<file path="config.mk">
export PLATFORM = asap7
export DESIGN_NAME = read_dma_scheduler
export DESIGN_NICKNAME = d
export VERILOG_FILES = /design/src/rtl/read_dma_scheduler.sv
export SDC_FILE = /design/constraint.sdc
export NUM_CORES = 1
export LEC_CHECK = 0
export ABC_AREA = 1
export BUFFER_PORTS_ARGS = -buffer_cell BUFx2_ASAP7_75t_R
export CAP_MARGIN = 20
export CORE_MARGIN = 1.2
export CORE_UTILIZATION = 49
export CORNER = TC
export CTS_BUF_LIST = BUFx4_ASAP7_75t_R
export DETAILED_ROUTE_END_ITERATION = 8
export PLACE_DENSITY = 0.83
export SLEW_MARGIN = 20
export SYNTH_ARGS = -nofsm -noshare
export SYNTH_HDL_FRONTEND = slang
export SYNTH_SLANG_ARGS = --single-unit
</file>
<file path="constraint.sdc">
# times in ps, capacitances in fF
create_clock -name HCLK -period 285 [get_ports HCLK]
set_input_delay 42.75 -clock HCLK [delete_from_list [all_inputs] [get_ports HCLK]]
set_output_delay 42.75 -clock HCLK [all_outputs]
set_load 5 [all_outputs]
</file>
<file path="src/rtl/read_dma_scheduler.sv">
`default_nettype none
// ============================================================================
// Module   : read_dma_scheduler
// Purpose  : Two-channel round-robin scheduler that hands read jobs to a DMA
//            master. A winning channel's length/address are latched onto the
//            RCC register outputs, the master gets a one-cycle start pulse and
//            the scheduler then waits for a rising edge on the read-slave
//            completion flag (or a timeout) before acknowledging the owner.
//
// Ports    :
//   HCLK                 in   1   clock
//   HRESETn              in   1   asynchronous active-low reset
//   i_enable             in   1   gates new arbitration only
//   i_req                in   2   per-channel job request (level), bit0 = ch0
//   i_ch0_len/i_ch0_addr in   6/32  ch0 buffer length (words) / start address
//   i_ch1_len/i_ch1_addr in   6/32  ch1 buffer length (words) / start address
//   i_slave_done         in   1   read-slave completion flag (level)
//   o_ReadSystemStart    out  1   one-cycle start pulse to the DMA master
//   o_RCC_BUFFER_LENGTH  out  6   latched length
//   o_RCC_DMA_ADDR_HIGH  out  16  latched address [31:16]
//   o_RCC_DMA_ADDR_LOW   out  16  latched address [15:0]
//   o_grant              out  2   one-hot owner of the current job
//   o_ack                out  2   one-cycle completion pulse to the owner
//   o_err                out  1   one-cycle timeout pulse (with o_ack)
//   o_busy               out  1   high whenever not idle
//   o_job_cnt            out  16  completed job count (wraps)
//
// Revision : 1.0  initial release
// ============================================================================
module read_dma_scheduler #(
    parameter int TIMEOUT_CYC = 1024
) (
    input  logic        HCLK,
    input  logic        HRESETn,
    input  logic        i_enable,
    input  logic [1:0]  i_req,
    input  logic [5:0]  i_ch0_len,
    input  logic [31:0] i_ch0_addr,
    input  logic [5:0]  i_ch1_len,
    input  logic [31:0] i_ch1_addr,
    input  logic        i_slave_done,
    output logic        o_ReadSystemStart,
    output logic [5:0]  o_RCC_BUFFER_LENGTH,
    output logic [15:0] o_RCC_DMA_ADDR_HIGH,
    output logic [15:0] o_RCC_DMA_ADDR_LOW,
    output logic [1:0]  o_grant,
    output logic [1:0]  o_ack,
    output logic        o_err,
    output logic        o_busy,
    output logic [15:0] o_job_cnt
);

    typedef enum logic [2:0] {
        S_IDLE  = 3'd0,
        S_LATCH = 3'd1,
        S_START = 3'd2,
        S_WAIT  = 3'd3,
        S_DONE  = 3'd4
    } state_t;

    // Final value the wait counter reaches when the job times out.
    localparam logic [15:0] c_TO_LAST = 16'(TIMEOUT_CYC - 1);

    state_t      r_state;
    state_t      w_state_nxt;

    logic        r_last_ch1;    // last-grant pointer: 1 = ch1 was served last
    logic [1:0]  r_grant;
    logic [5:0]  r_len;
    logic [31:0] r_addr;
    logic [15:0] r_job_cnt;
    logic [15:0] r_to_cnt;
    logic        r_done_d;      // previous-cycle i_slave_done for edge detect
    logic        r_err;

    logic        w_req_any;
    logic        w_pick_ch1;
    logic        w_edge;
    logic [15:0] w_cnt_nxt;
    logic        w_timeout;

    logic        w_start;
    logic [1:0]  w_ack;
    logic        w_err;
    logic        w_busy;

    assign w_req_any = i_enable && (i_req != 2'b00);

    // A lone requester always wins; when both request, serve the channel
    // that was not served last.
    assign w_pick_ch1 = i_req[1] & (~i_req[0] | ~r_last_ch1);

    // Only a genuine low-to-high transition completes a job, so a flag left
    // high by the previous job cannot finish the new one.
    assign w_edge    = i_slave_done & ~r_done_d;
    assign w_cnt_nxt = r_to_cnt + 16'd1;
    assign w_timeout = (w_cnt_nxt == c_TO_LAST);

    // ------------------------------------------------------------------
    // State register
    // ------------------------------------------------------------------
    always_ff @(posedge HCLK or negedge HRESETn) begin
        if (!HRESETn) begin
            r_state <= S_IDLE;
        end else begin
            r_state <= w_state_nxt;
        end
    end

    // ------------------------------------------------------------------
    // Next-state and state-decoded outputs
    // ------------------------------------------------------------------
    always_comb begin
        w_state_nxt = r_state;
        w_start     = 1'b0;
        w_ack       = 2'b00;
        w_err       = 1'b0;
        w_busy      = 1'b1;

        case (r_state)
            S_IDLE: begin
                w_busy = 1'b0;
                if (w_req_any) begin
                    w_state_nxt = S_LATCH;
                end
            end
            S_LATCH: begin
                // Zero-length jobs never reach the DMA master.
                if (r_len == 6'd0) begin
                    w_state_nxt = S_DONE;
                end else begin
                    w_state_nxt = S_START;
                end
            end
            S_START: begin
                w_start     = 1'b1;
                w_state_nxt = S_WAIT;
            end
            S_WAIT: begin
                // A completion edge in the timeout cycle still counts as a
                // normal completion; the error flag is handled below.
                if (w_edge || w_timeout) begin
                    w_state_nxt = S_DONE;
                end
            end
            S_DONE: begin
                w_ack       = r_grant;
                w_err       = r_err;
                w_state_nxt = S_IDLE;
            end
            default: begin
                w_busy      = 1'b0;
                w_state_nxt = S_IDLE;
            end
        endcase
    end

    // ------------------------------------------------------------------
    // Job datapath: grant, latched parameters, timeout, counters
    // ------------------------------------------------------------------
    always_ff @(posedge HCLK or negedge HRESETn) begin
        if (!HRESETn) begin
            r_last_ch1 <= 1'b1;
            r_grant    <= 2'b00;
            r_len      <= 6'd0;
            r_addr     <= 32'd0;
            r_job_cnt  <= 16'd0;
            r_to_cnt   <= 16'd0;
            r_done_d   <= 1'b0;
            r_err      <= 1'b0;
        end else begin
            r_done_d <= i_slave_done;

            case (r_state)
                S_IDLE: begin
                    if (w_req_any) begin
                        if (w_pick_ch1) begin
                            r_grant <= 2'b10;
                            r_len   <= i_ch1_len;
                            r_addr  <= i_ch1_addr;
                        end else begin
                            r_grant <= 2'b01;
                            r_len   <= i_ch0_len;
                            r_addr  <= i_ch0_addr;
                        end
                    end
                end
                S_LATCH: begin
                    // Clear here so a zero-length job cannot inherit a
                    // stale error from an earlier timed-out job.
                    r_err <= 1'b0;
                end
                S_START: begin
                    r_to_cnt <= 16'd0;
                    r_err    <= 1'b0;
                end
                S_WAIT: begin
                    r_to_cnt <= w_cnt_nxt;
                    if (w_timeout && !w_edge) begin
                        r_err <= 1'b1;
                    end
                end
                S_DONE: begin
                    r_job_cnt  <= r_job_cnt + 16'd1;
                    r_last_ch1 <= r_grant[1];
                    r_grant    <= 2'b00;
                end
                default: begin
                    r_grant <= 2'b00;
                end
            endcase
        end
    end

    assign o_ReadSystemStart   = w_start;
    assign o_RCC_BUFFER_LENGTH = r_len;
    assign o_RCC_DMA_ADDR_HIGH = r_addr[31:16];
    assign o_RCC_DMA_ADDR_LOW  = r_addr[15:0];
    assign o_grant             = r_grant;
    assign o_ack               = w_ack;
    assign o_err               = w_err;
    assign o_busy              = w_busy;
    assign o_job_cnt           = r_job_cnt;

endmodule
`default_nettype wire

</file>
==> metrics.yaml, run 1 <==
setup_path:
  arrival_ps: 240
  crit_required_ps: 242
  crit_type: "register to output port"
  start_kind: "register"
  worstReg2RegStart: "r_to_cnt[1]"
  rrSetupSlack_ps: 3
  cp-startpoint: "r_state[1]"
  worstSetupEndpointType: "output port"
  cp_max_fo: 5
  r2r_cells: 11
route:
  routed_wl_um: 1590
  first_pass_iters: 4
  drt_iter0_markers: 147
  wl_m2_um: 491
  avgViaCountPerCell: 6.35
  vias: 5369
  m4_length_um: 244
  drc: 0
  m3_length_um: 765
  routedWlPerCell_um: 1.88
  detail-route-antenna-nets: 0
cells_and_area:
  fill_cells: 524
  antenna_cells: 0
  final_cells: 846
  final_cell_mix: "BUFx2, DFFASRHQNx1, TIEHIx1"
  layout-area-overhead-vs-synth_pct: 41.7
  finalNetCount: 841
  fin_area_um2: 90.1
  final_common_cell: "BUFx2"
  drive_gt1_share_pct: 49.2
power:
  ir_worst_vdd_mv: 6.81
  p_leak_uw: 0.0668
  power.density_nw_per_um2: 16300
floorplanning:
  initial_core_util_pct: 50.6
  die_area_um2: 190
  coreArea_um2: 126
  die_y_um: 13.8
  die_w_um: 13.8
  num_rows: 41
  io_pins: 143
timing:
  period_minus_slack_ps: 283
  finalSetupViolCount: 0
  finClkSkew_ps: 4.22
  fin_setup_tns_ps: 0
  tightestPinTransition_ps: 119
  rsz0062_at_grt: "yes"
  hold_violations: 0
  relSlewSlack_pct: 62.7
  hold_ws_ps: 5.24
  fin_crit_sh_pct: 99.3
  clock.fmax_ghz: 3.53
  maxSlewViolCount: 0
clock_tree:
  clock-sinks: 78
  cts_buffers: 9
  clk_latency_ps: 65
  htree_levels: 3
  cts_tree: "done"
  root_buffer: "BUFx4"
  clk_pin_slew_ps: 25
  clock_path_buffers: 2
synth:
  syn_avg_cell_area_um2: 0.149
  synth_cell_types: 32
  yosys-top-cells-area: "DFFASRHQNx1, AO221x1, AND2x2"
  synth_top_cell_by_area: "DFFASRHQNx1"
  synthCells: 428
  synth_seq_cells: 78
  netlist_area_um2: 63.6
  async_reset_ff_share_pct: 100
  yosysWarningCount: 1
  synth_ff_type: "DFFASRHQNx1"
  ys_seq_area_share_pct: 46.5
  yosys.area.top_type_share_pct: 46.5
run_status:
  status: "completed"
placed_design:
  gp_congestion: 0.577
  dpl_cell_area_um2: 80.8
  place.port_buffers: 142
  dp_hpwl_um: 1090
  place_inst: 738
grt:
  globalRouteTotalUtil_pct: 10.1
  grt-ovfl-total: 0
  first_global_vias: 5149
  grt_max_degree: 40
  grt_pass1_wl_um: 2500
hold_path:
  hold_path_class: "input port to register"
  min_from: "i_ch0_addr[7]"
  hold_depth: 2
flow_run:
  drv_cap: 0
## cells by family after synthesis
family / share of synthesized area [%]
compound gates: 17.1
xor+xnor: 5.34
buf+inv: 8.35
flops: 46.5
other cells: 0.0688
simple gates: 22.6
## per-layer routing
layer	global-route usage, %	vias up	part of all wire [%]
M7	0	-	0
M6	0	0	0
M5	4.22	0	5.7
M4	5.46	91	15
M3	19.9	491	48
M2	20.2	2811	31
M1	-	1976	-
## synth_stat cells (3+ instances only)
| master | n |
|---|---|
| INVx1 | 79 |
| DFFASRHQNx1 | 78 |
| AND2x2 | 44 |
| AO221x1 | 38 |
| NOR2x1 | 29 |
| NAND2x1 | 22 |
| XOR2x2 | 19 |
| BUFx2 | 16 |
| OAI21x1 | 13 |
| AO21x1 | 11 |
| AND3x1 | 7 |
| NAND3x1 | 7 |
| NOR2x2 | 7 |
| NOR3x1 | 7 |
| AO22x1 | 6 |
| AOI21x1 | 6 |
| AO32x1 | 5 |
| NAND2x2 | 5 |
| OA21x2 | 5 |
| AND4x1 | 4 |
| INVx2 | 4 |
| OR3x1 | 3 |
## layout make-up
class | count | area (um2) | area share [%]
Tie cell | 78 | 3.41 | 3.79
Sequential cell | 78 | 29.6 | 32.8
Inverter | 85 | 3.94 | 4.37
Timing Repair Buffer | 261 | 20.2 | 22.5
Multi-Input combinational cell | 246 | 29.1 | 32.3
Tap cell | 82 | 2.39 | 2.66
Clock buffer | 9 | 0.919 | 1.02
Clock inverter | 7 | 0.510 | 0.567
## worst max-delay path: stages (launching register included)
cell and delay, ps:
DFFASRHQNx1 69, INVx3 10, OR3x2 40, BUFx12f 23, NOR2x2 11, BUFx6f 21
## report_power, final
part / total, uW / switching, uW / internal (uW)
logic: 837 / 470 / 367
clock network: 184 / 118 / 65.9
registers: 449 / 49.8 / 400
## sequential cells by signal, summed over array words and instances (netlist names)
| register | count |
|---|---|
| o_RCC_BUFFER_LENGTH | 6 |
| r_last_ch1 | 1 |
| r_addr | 32 |
| o_job_cnt | 16 |
| r_to_cnt | 16 |
| r_err | 1 |
| r_done_d | 1 |
| r_state | 3 |
| o_grant | 2 |
## what timing repair did
| action | in CTS | in global routing |
|---|---|---|
| setup buffers | 7 | 7 |
| endpoints found under the hold margin | 59 | 11 |
| setup endpoints to repair | 3 | 32 |
| hold buffers | 67 | 11 |
| resized for setup | 10 | 15 |
| cloned | 0 | 0 |
| pin swaps | 1 | 11 |
## metrics by stage
step | setup slack (ps) | utilization, % | power, uW
floorplan | -2.83 | - | 1030
global placement | 6.84 | 64.4 | 1210
detailed placement | 1.19 | 64.4 | 1220
CTS | -0.420 | 70.1 | 1450
global route | -8.39 | 71.7 | 1520
finish | 1.86 | 71.7 | 1470
## worst paths after layout
path,end
setup / recovery,o_ack[1]
hold / removal,r_addr[7]
setup reg to reg,r_state[0]
hold reg to reg,r_err
max in group asynchronous,o_job_cnt[7]
min in group asynchronous,r_addr[1]
No activity file was read; power rests on OpenSTA's default activity.
==> run 2, diff against run 1 <==
--- a/config.mk
+++ b/config.mk
@@ -13,7 +13,8 @@
 export CORNER = TC
 export CTS_BUF_LIST = BUFx4_ASAP7_75t_R
 export DETAILED_ROUTE_END_ITERATION = 8
-export PLACE_DENSITY = 0.83
+export PLACE_DENSITY_LB_ADDON = 0.25
+export SKIP_CTS_REPAIR_TIMING = 1
 export SLEW_MARGIN = 20
 export SYNTH_ARGS = -nofsm -noshare
 export SYNTH_HDL_FRONTEND = slang
==> run 2 against run 1 <==
  * The flow now finishes with violations (setup timing)
  * Clock skew decreased by 0.52 ps
  * Largest power group unchanged
  * First-iteration DRC count increased by 12%
  * Sequential cell count unchanged
  * Non-clock buffer count increased by 3
  * Final cell count increased by 0.35%
  * Worst setup slack got worse by 28 ps
  * Clock-buffer cell count increased by 3
  * Via count decreased by 0.78%
  * Register-to-register slack improved by 2 ps
  * Sequential share of layout area decreased by 0.18 points
  * Sequential power about the same
  * Maximum frequency decreased by 9.0%
==> metrics.yaml, run 2 (synthesis results as in run 1) <==
run_status:
  status: "complete, but fails checks"  # was completed
  violations: "setup timing"
timing:
  finalSetupViolCount: 3  # was 0
  relSlewSlack_pct: 56.9  # was 62.7%
  fin_crit_sh_pct: 109  # was 99.3%
  rsz0062_at_grt: "yes"  # unchanged
  tightestPinTransition_ps: 138  # was 119 ps
  hold_violations: 0  # unchanged
  period_minus_slack_ps: 311  # was 283 ps
  clock.fmax_ghz: 3.21  # was 3.53 GHz
  maxSlewViolCount: 0  # unchanged
  finClkSkew_ps: 3.71  # was 4.22 ps
  worst_slack_ps: -26.3  # was 1.86 ps
hold_path:
  hold_depth: 2  # unchanged
  hold_end: "r_addr[15]"  # was r_addr[7]
  min_from: "i_ch0_addr[15]"  # was i_ch0_addr[7]
  hold_path_class: "input port to register"  # unchanged
clock_tree:
  clk_pin_slew_ps: 23  # was 25 ps
  clk_latency_ps: 64  # was 65 ps
  cts_buffers: 9  # unchanged
  root_buffer: "BUFx4"  # unchanged
  clock_path_buffers: 2  # unchanged
  cts_tree: "done"  # unchanged
  htree_levels: 3  # unchanged
  clock-sinks: 78  # unchanged
setup_path:
  r2r_cells: 9  # was 11
  arrival_ps: 269  # was 240 ps
  start_kind: "register"  # unchanged
  crit_buf_inv: 3  # unchanged
  cpPeakStageDelay_ps: 80  # was 69 ps
  worstReg2RegStart: "r_state[1]"  # was r_to_cnt[1]
  crit_family: "flip-flops"  # unchanged
  cp_max_fo: 6  # was 5
  path_cells: "INVx3 > OR3x2 > BUFx12f > NOR2x2 > BUFx6f"  # unchanged
  rrSetupSlack_ps: 4  # was 3 ps
  crit_type: "register to output port"  # unchanged
  worstSetupEndpointType: "output port"  # unchanged
  crit_required_ps: 242  # about the same
  regToRegEndpoint: "o_job_cnt[8]"  # was r_state[0]
  cp_slowest_cell: "DFFASRHQNx1"  # unchanged
power:
  ir_worst_vdd_mv: 6.92  # was 6.81 mV
  p_leak_uw: 0.0685  # was 0.0668 uW
  p_total_uw: 1480  # was 1470 uW
  power.density_nw_per_um2: 16300  # about the same
route:
  routed_wl_um: 1580  # was 1590 um
  drc: 0  # unchanged
  drt_iter0_markers: 164  # was 147
  first_pass_iters: 4  # unchanged
  routedWlPerCell_um: 1.86  # was 1.88 um
  avgViaCountPerCell: 6.27  # was 6.35
  detail-route-antenna-nets: 0  # unchanged
  vias: 5327  # was 5369
cells_and_area:
  final_common_cell: "BUFx2"  # unchanged
  regMostFlops: "r_addr"  # unchanged
  fill_cells: 574  # was 524
  fin_area_um2: 90.6  # was 90.1 um2
  drive_gt1_share_pct: 49.0  # was 49.2%
  final_cells: 849  # was 846
  final_cell_mix: "BUFx2, INVx1, DFFASRHQNx1, TIEHIx1, AND2x2"  # was BUFx2, DFFASRHQNx1, TIEHIx1
  finalNetCount: 844  # was 841
  layout-area-overhead-vs-synth_pct: 42.5  # was 41.7%
  postLayoutCoreUtil_pct: 72.1  # was 71.7%
  largest_register_ffs: 32  # unchanged
  antenna_cells: 0  # unchanged
grt:
  first_global_vias: 4729  # was 5149
  globalRouteTotalUtil_pct: 9.03  # was 10.1%
  grt-ovfl-total: 0  # unchanged
  grt_max_degree: 40  # unchanged
  grt_pass1_wl_um: 2240  # was 2500 um
flow_run:
  drv_cap: 0  # unchanged
floorplanning:
  die_area_um2: 190  # unchanged
  die_y_um: 13.8  # unchanged
  initial_core_util_pct: 50.6  # unchanged
  coreArea_um2: 126  # unchanged
  die_w_um: 13.8  # unchanged
  io_pins: 143  # unchanged
  num_rows: 41  # unchanged
placed_design:
  dpl_cell_area_um2: 81.2  # was 80.8 um2
  place_inst: 741  # was 738
  place_ws_ps: -0.941  # was 1.19 ps
  dp_hpwl_um: 1120  # was 1090 um
  place.port_buffers: 142  # unchanged
  gp_congestion: 0.567  # was 0.577
-- run 2: cell count changes in the layout (fill, tap and decap cells not counted), sizes merged --
cell and change:
BUF +6, INV -3
-- run 2: cell type report --
type                       count  area, um2  share of cell area, %
sequential                    78       29.6                   32.7
multi-input combinational    246       29.0                   32.0
timing repair buffer         264       20.7                   22.9
inverter                      85       3.92                   4.33
tie                           78       3.41                   3.77
tap                           82       2.39                   2.64
clock buffer                  12       1.22                   1.35
clock inverter                 4      0.277                  0.306
-- run 2: metal layers --
| layer | share of wire (%) | vias up | track usage (%) | routed length [um] |
|---|---|---|---|---|
| M1 | - | 1984 | - | - |
| M2 | 32 | 2811 | 19.8 | 505 |
| M3 | 48 | 447 | 16.1 | 755 |
| M4 | 15 | 85 | 5.28 | 229 |
| M5 | 5.3 | 0 | 3.75 | 84 |
| M6 | 0 | 0 | 0 | 0 |
| M7 | 0 | - | 0 | 0 |
-- run 2: per-stage QoR --
stage	hold WS [ps]	TNS, ps
after detailed placement	49.9	-0.941
final	3.77	-73.4
after global placement	49.6	0
after CTS	-21.8	-186
after global routing	0.108	-123
after floorplan	16.1	-4.59
-- run 2: worst max path at each step --
stage | cells after the start | from | slack (ps) | to
final | 5 | r_state[1] | -26 | o_ack[1]
after global routing | 5 | r_state[1] | -34 | o_ack[1]
after CTS | 5 | r_state[1] | -64 | o_ack[1]
after detailed placement | 10 | r_to_cnt[5] | -0.9 | r_state[2]
after global placement | 10 | r_to_cnt[5] | 7 | r_state[2]
after floorplan | 11 | r_state[1] | -3 | o_job_cnt[9]
-- run 2: where the power goes --
group | leakage (uW) | internal (uW) | switching, uW | total [uW]
registers | 0.0122 | 400 | 51.9 | 452
logic | 0.0545 | 373 | 464 | 837
clock network | 0.00171 | 80.0 | 111 | 191
==> run 3, diff against run 2 <==
--- a/config.mk
+++ b/config.mk
@@ -14,6 +14,7 @@
 export CTS_BUF_LIST = BUFx4_ASAP7_75t_R
 export DETAILED_ROUTE_END_ITERATION = 8
 export PLACE_DENSITY_LB_ADDON = 0.25
+export SETUP_SLACK_MARGIN = 5.0
 export SKIP_CTS_REPAIR_TIMING = 1
 export SLEW_MARGIN = 20
 export SYNTH_ARGS = -nofsm -noshare
==> run 3 against run 2 <==
  * The run still ends with setup timing unresolved
  * Highest routed layer unchanged
  * Design area decreased by 1.2%
  * Sequential share of layout area increased by 0.41 points
  * Register-to-register slack got worse by 2 ps
  * Clock skew increased by 0.95 ps
  * Critical path depth unchanged
==> metrics.yaml, run 3 (synthesis results as in run 1) <==
hold_path:
  hold_path_class: "input port to register"  # unchanged
  hold_end: "r_addr[6]"  # was r_addr[15]
  min_from: "i_ch0_addr[6]"  # was i_ch0_addr[15]
  hold_depth: 2  # unchanged
timing:
  rsz0062_at_grt: "yes"  # unchanged
  hold_violations: 0  # unchanged
  worst_slack_ps: -1.50  # was -26.3 ps
  finClkSkew_ps: 4.66  # was 3.71 ps
  maxSlewViolCount: 0  # unchanged
  relSlewSlack_pct: 68.0  # was 56.9%
  clock.fmax_ghz: 3.49  # was 3.21 GHz
  period_minus_slack_ps: 287  # was 311 ps
  tightestPinTransition_ps: 103  # was 138 ps
  finalSetupViolCount: 2  # was 3
  fin_crit_sh_pct: 101  # was 109%
power:
  p_leak_uw: 0.0671  # was 0.0685 uW
  ir_worst_vdd_mv: 6.84  # was 6.92 mV
  p_switching_uw: 623  # was 627 uW
  internal-power_uw: 856  # was 852 uW
  pwr-share-clk_pct: 12.9  # about the same
  p_total_uw: 1480  # about the same
  power.density_nw_per_um2: 16500  # was 16300 nW/um2
  seqPwrFrac_pct: 30.4  # was 30.5%
  comb_power_share_pct: 56.7  # was 56.6%
  swShare_pct: 42.1  # was 42.4%
setup_path:
  crit_buf_inv: 3  # unchanged
  crit_type: "register to output port"  # unchanged
  crit_family: "flip-flops"  # unchanged
  regToRegEndpoint: "o_job_cnt[9]"  # was o_job_cnt[8]
  worstReg2RegStart: "r_state[0]"  # was r_state[1]
  cp.depth: 5  # unchanged
  cp_max_fo: 7  # was 6
  cp_slowest_cell: "DFFASRHQNx1"  # unchanged
  cpPeakStageDelay_ps: 68  # was 80 ps
  r2r_cells: 11  # was 9
  crit_required_ps: 242  # about the same
  start_kind: "register"  # unchanged
  arrival_ps: 244  # was 269 ps
  path_cells: "INVx2 > OR3x2 > BUFx12f > NOR2x1 > BUFx3"  # was INVx3 > OR3x2 > BUFx12f > NOR2x2 > BUFx6f
  worstSetupEndpointType: "output port"  # unchanged
  rrSetupSlack_ps: 3  # was 4 ps
floorplanning:
  die_y_um: 13.8  # unchanged
  die_area_um2: 190  # unchanged
  initial_core_util_pct: 50.6  # unchanged
  coreArea_um2: 126  # unchanged
  num_rows: 41  # unchanged
  io_pins: 143  # unchanged
  die_w_um: 13.8  # unchanged
placed_design:
  gp_congestion: 0.551  # was 0.567
  place_ws_ps: -1.66  # was -0.941 ps
  dp_hpwl_um: 1100  # was 1120 um
  dpl_cell_area_um2: 81.0  # was 81.2 um2
  place.port_buffers: 142  # unchanged
clock_tree:
  clock_path_buffers: 2  # unchanged
  clk_pin_slew_ps: 24  # was 23 ps
  clk_latency_ps: 64  # about the same
  clock-sinks: 78  # unchanged
  cts_buffers: 9  # unchanged
  htree_levels: 3  # unchanged
  root_buffer: "BUFx4"  # unchanged
  cts_tree: "done"  # unchanged
cells_and_area:
  fin_area_um2: 89.4  # was 90.6 um2
  fill_cells: 586  # was 574
  postLayoutCoreUtil_pct: 71.2  # was 72.1%
  largest_register_ffs: 32  # unchanged
  final_cell_mix: "BUFx2, INVx1, DFFASRHQNx1, TIEHIx1, AND2x2"  # unchanged
  layout-area-overhead-vs-synth_pct: 40.7  # was 42.5%
  drive_gt1_share_pct: 48.2  # was 49.0%
  regMostFlops: "r_addr"  # unchanged
  antenna_cells: 0  # unchanged
  finalNetCount: 832  # was 844
  final_common_cell: "BUFx2"  # unchanged
route:
  first_pass_iters: 4  # unchanged
  drt_iter0_markers: 160  # was 164
  vias: 5260  # was 5327
  m4_length_um: 220  # was 229 um
  wl_m2_um: 497  # was 505 um
  avgViaCountPerCell: 6.28  # was 6.27
  m3_length_um: 703  # was 755 um
  routed_wl_um: 1500  # was 1580 um
  routedWlPerCell_um: 1.80  # was 1.86 um
  detail-route-antenna-nets: 0  # unchanged
  drc: 0  # unchanged
flow_run:
  drv_cap: 0  # unchanged
grt:
  grt_max_degree: 40  # unchanged
  grt_pass1_wl_um: 2210  # was 2240 um
  globalRouteTotalUtil_pct: 8.82  # was 9.03%
  grt-ovfl-total: 0  # unchanged
  first_global_vias: 4654  # was 4729
run_status:
  status: "complete, but fails checks"  # unchanged
  violations: "setup timing"  # unchanged
run 3: changes by cell type in the layout (fill, tap and decap cells not counted), sizes merged:
cell and delta:
BUF -12
run 3: metrics by stage:
stage          hold slack, ps  std cells  TNS [ps]
4_1_cts                 -21.1        755      -166
6_report                 2.72        837     -2.62
3_3_place_gp             49.4        739         0
5_1_grt                0.0632        837     -46.9
2_1_floorplan            16.1        505     -4.59
3_5_place_dp             49.7        739     -1.66
run 3: area by class of cell:
type / instances / area, um2 / share of cell area [%]
multi-input cells: 246 / 28.9 / 32.3
tie cells: 78 / 3.41 / 3.81
well taps: 82 / 2.39 / 2.67
clock buffers: 12 / 1.22 / 1.37
clock inverters: 4 / 0.277 / 0.310
flip-flops and latches: 78 / 29.6 / 33.1
inverters: 85 / 3.92 / 4.39
repair buffers: 252 / 19.7 / 22.1
run 3: metal layers:
layer  vias to the layer above  part of all wire, %  GRT usage, %
M1                        1961                    -             -
M2                        2779                   33          18.4
M3                         436                   47          16.4
M4                          84                   15          5.05
M5                           0                  5.5          3.81
M6                           0                    0             0
M7                           -                    0             0
run 3: how the worst max path moves through the flow:
stage,slack (ps),from,end
floorplan,-3,r_state[1],o_job_cnt[9]
global placement,10,r_to_cnt[3],r_state[0]
detailed placement,-2,r_to_cnt[3],r_state[2]
CTS,-58,r_state[1],o_ack[1]
global route,-8,r_state[0],o_ack[1]
finish,-2,r_state[0],o_err
run 3: power groups by stage:
stage | combinational (uW) | clock [uW] | sequential [uW]
6_report | 839 | 191 | 449
5_1_grt | 870 | 201 | 454
4_1_cts | 774 | 192 | 448
3_5_place_dp | 771 | 0 | 456
3_3_place_gp | 764 | 0 | 455
2_1_floorplan | 570 | 0 | 457
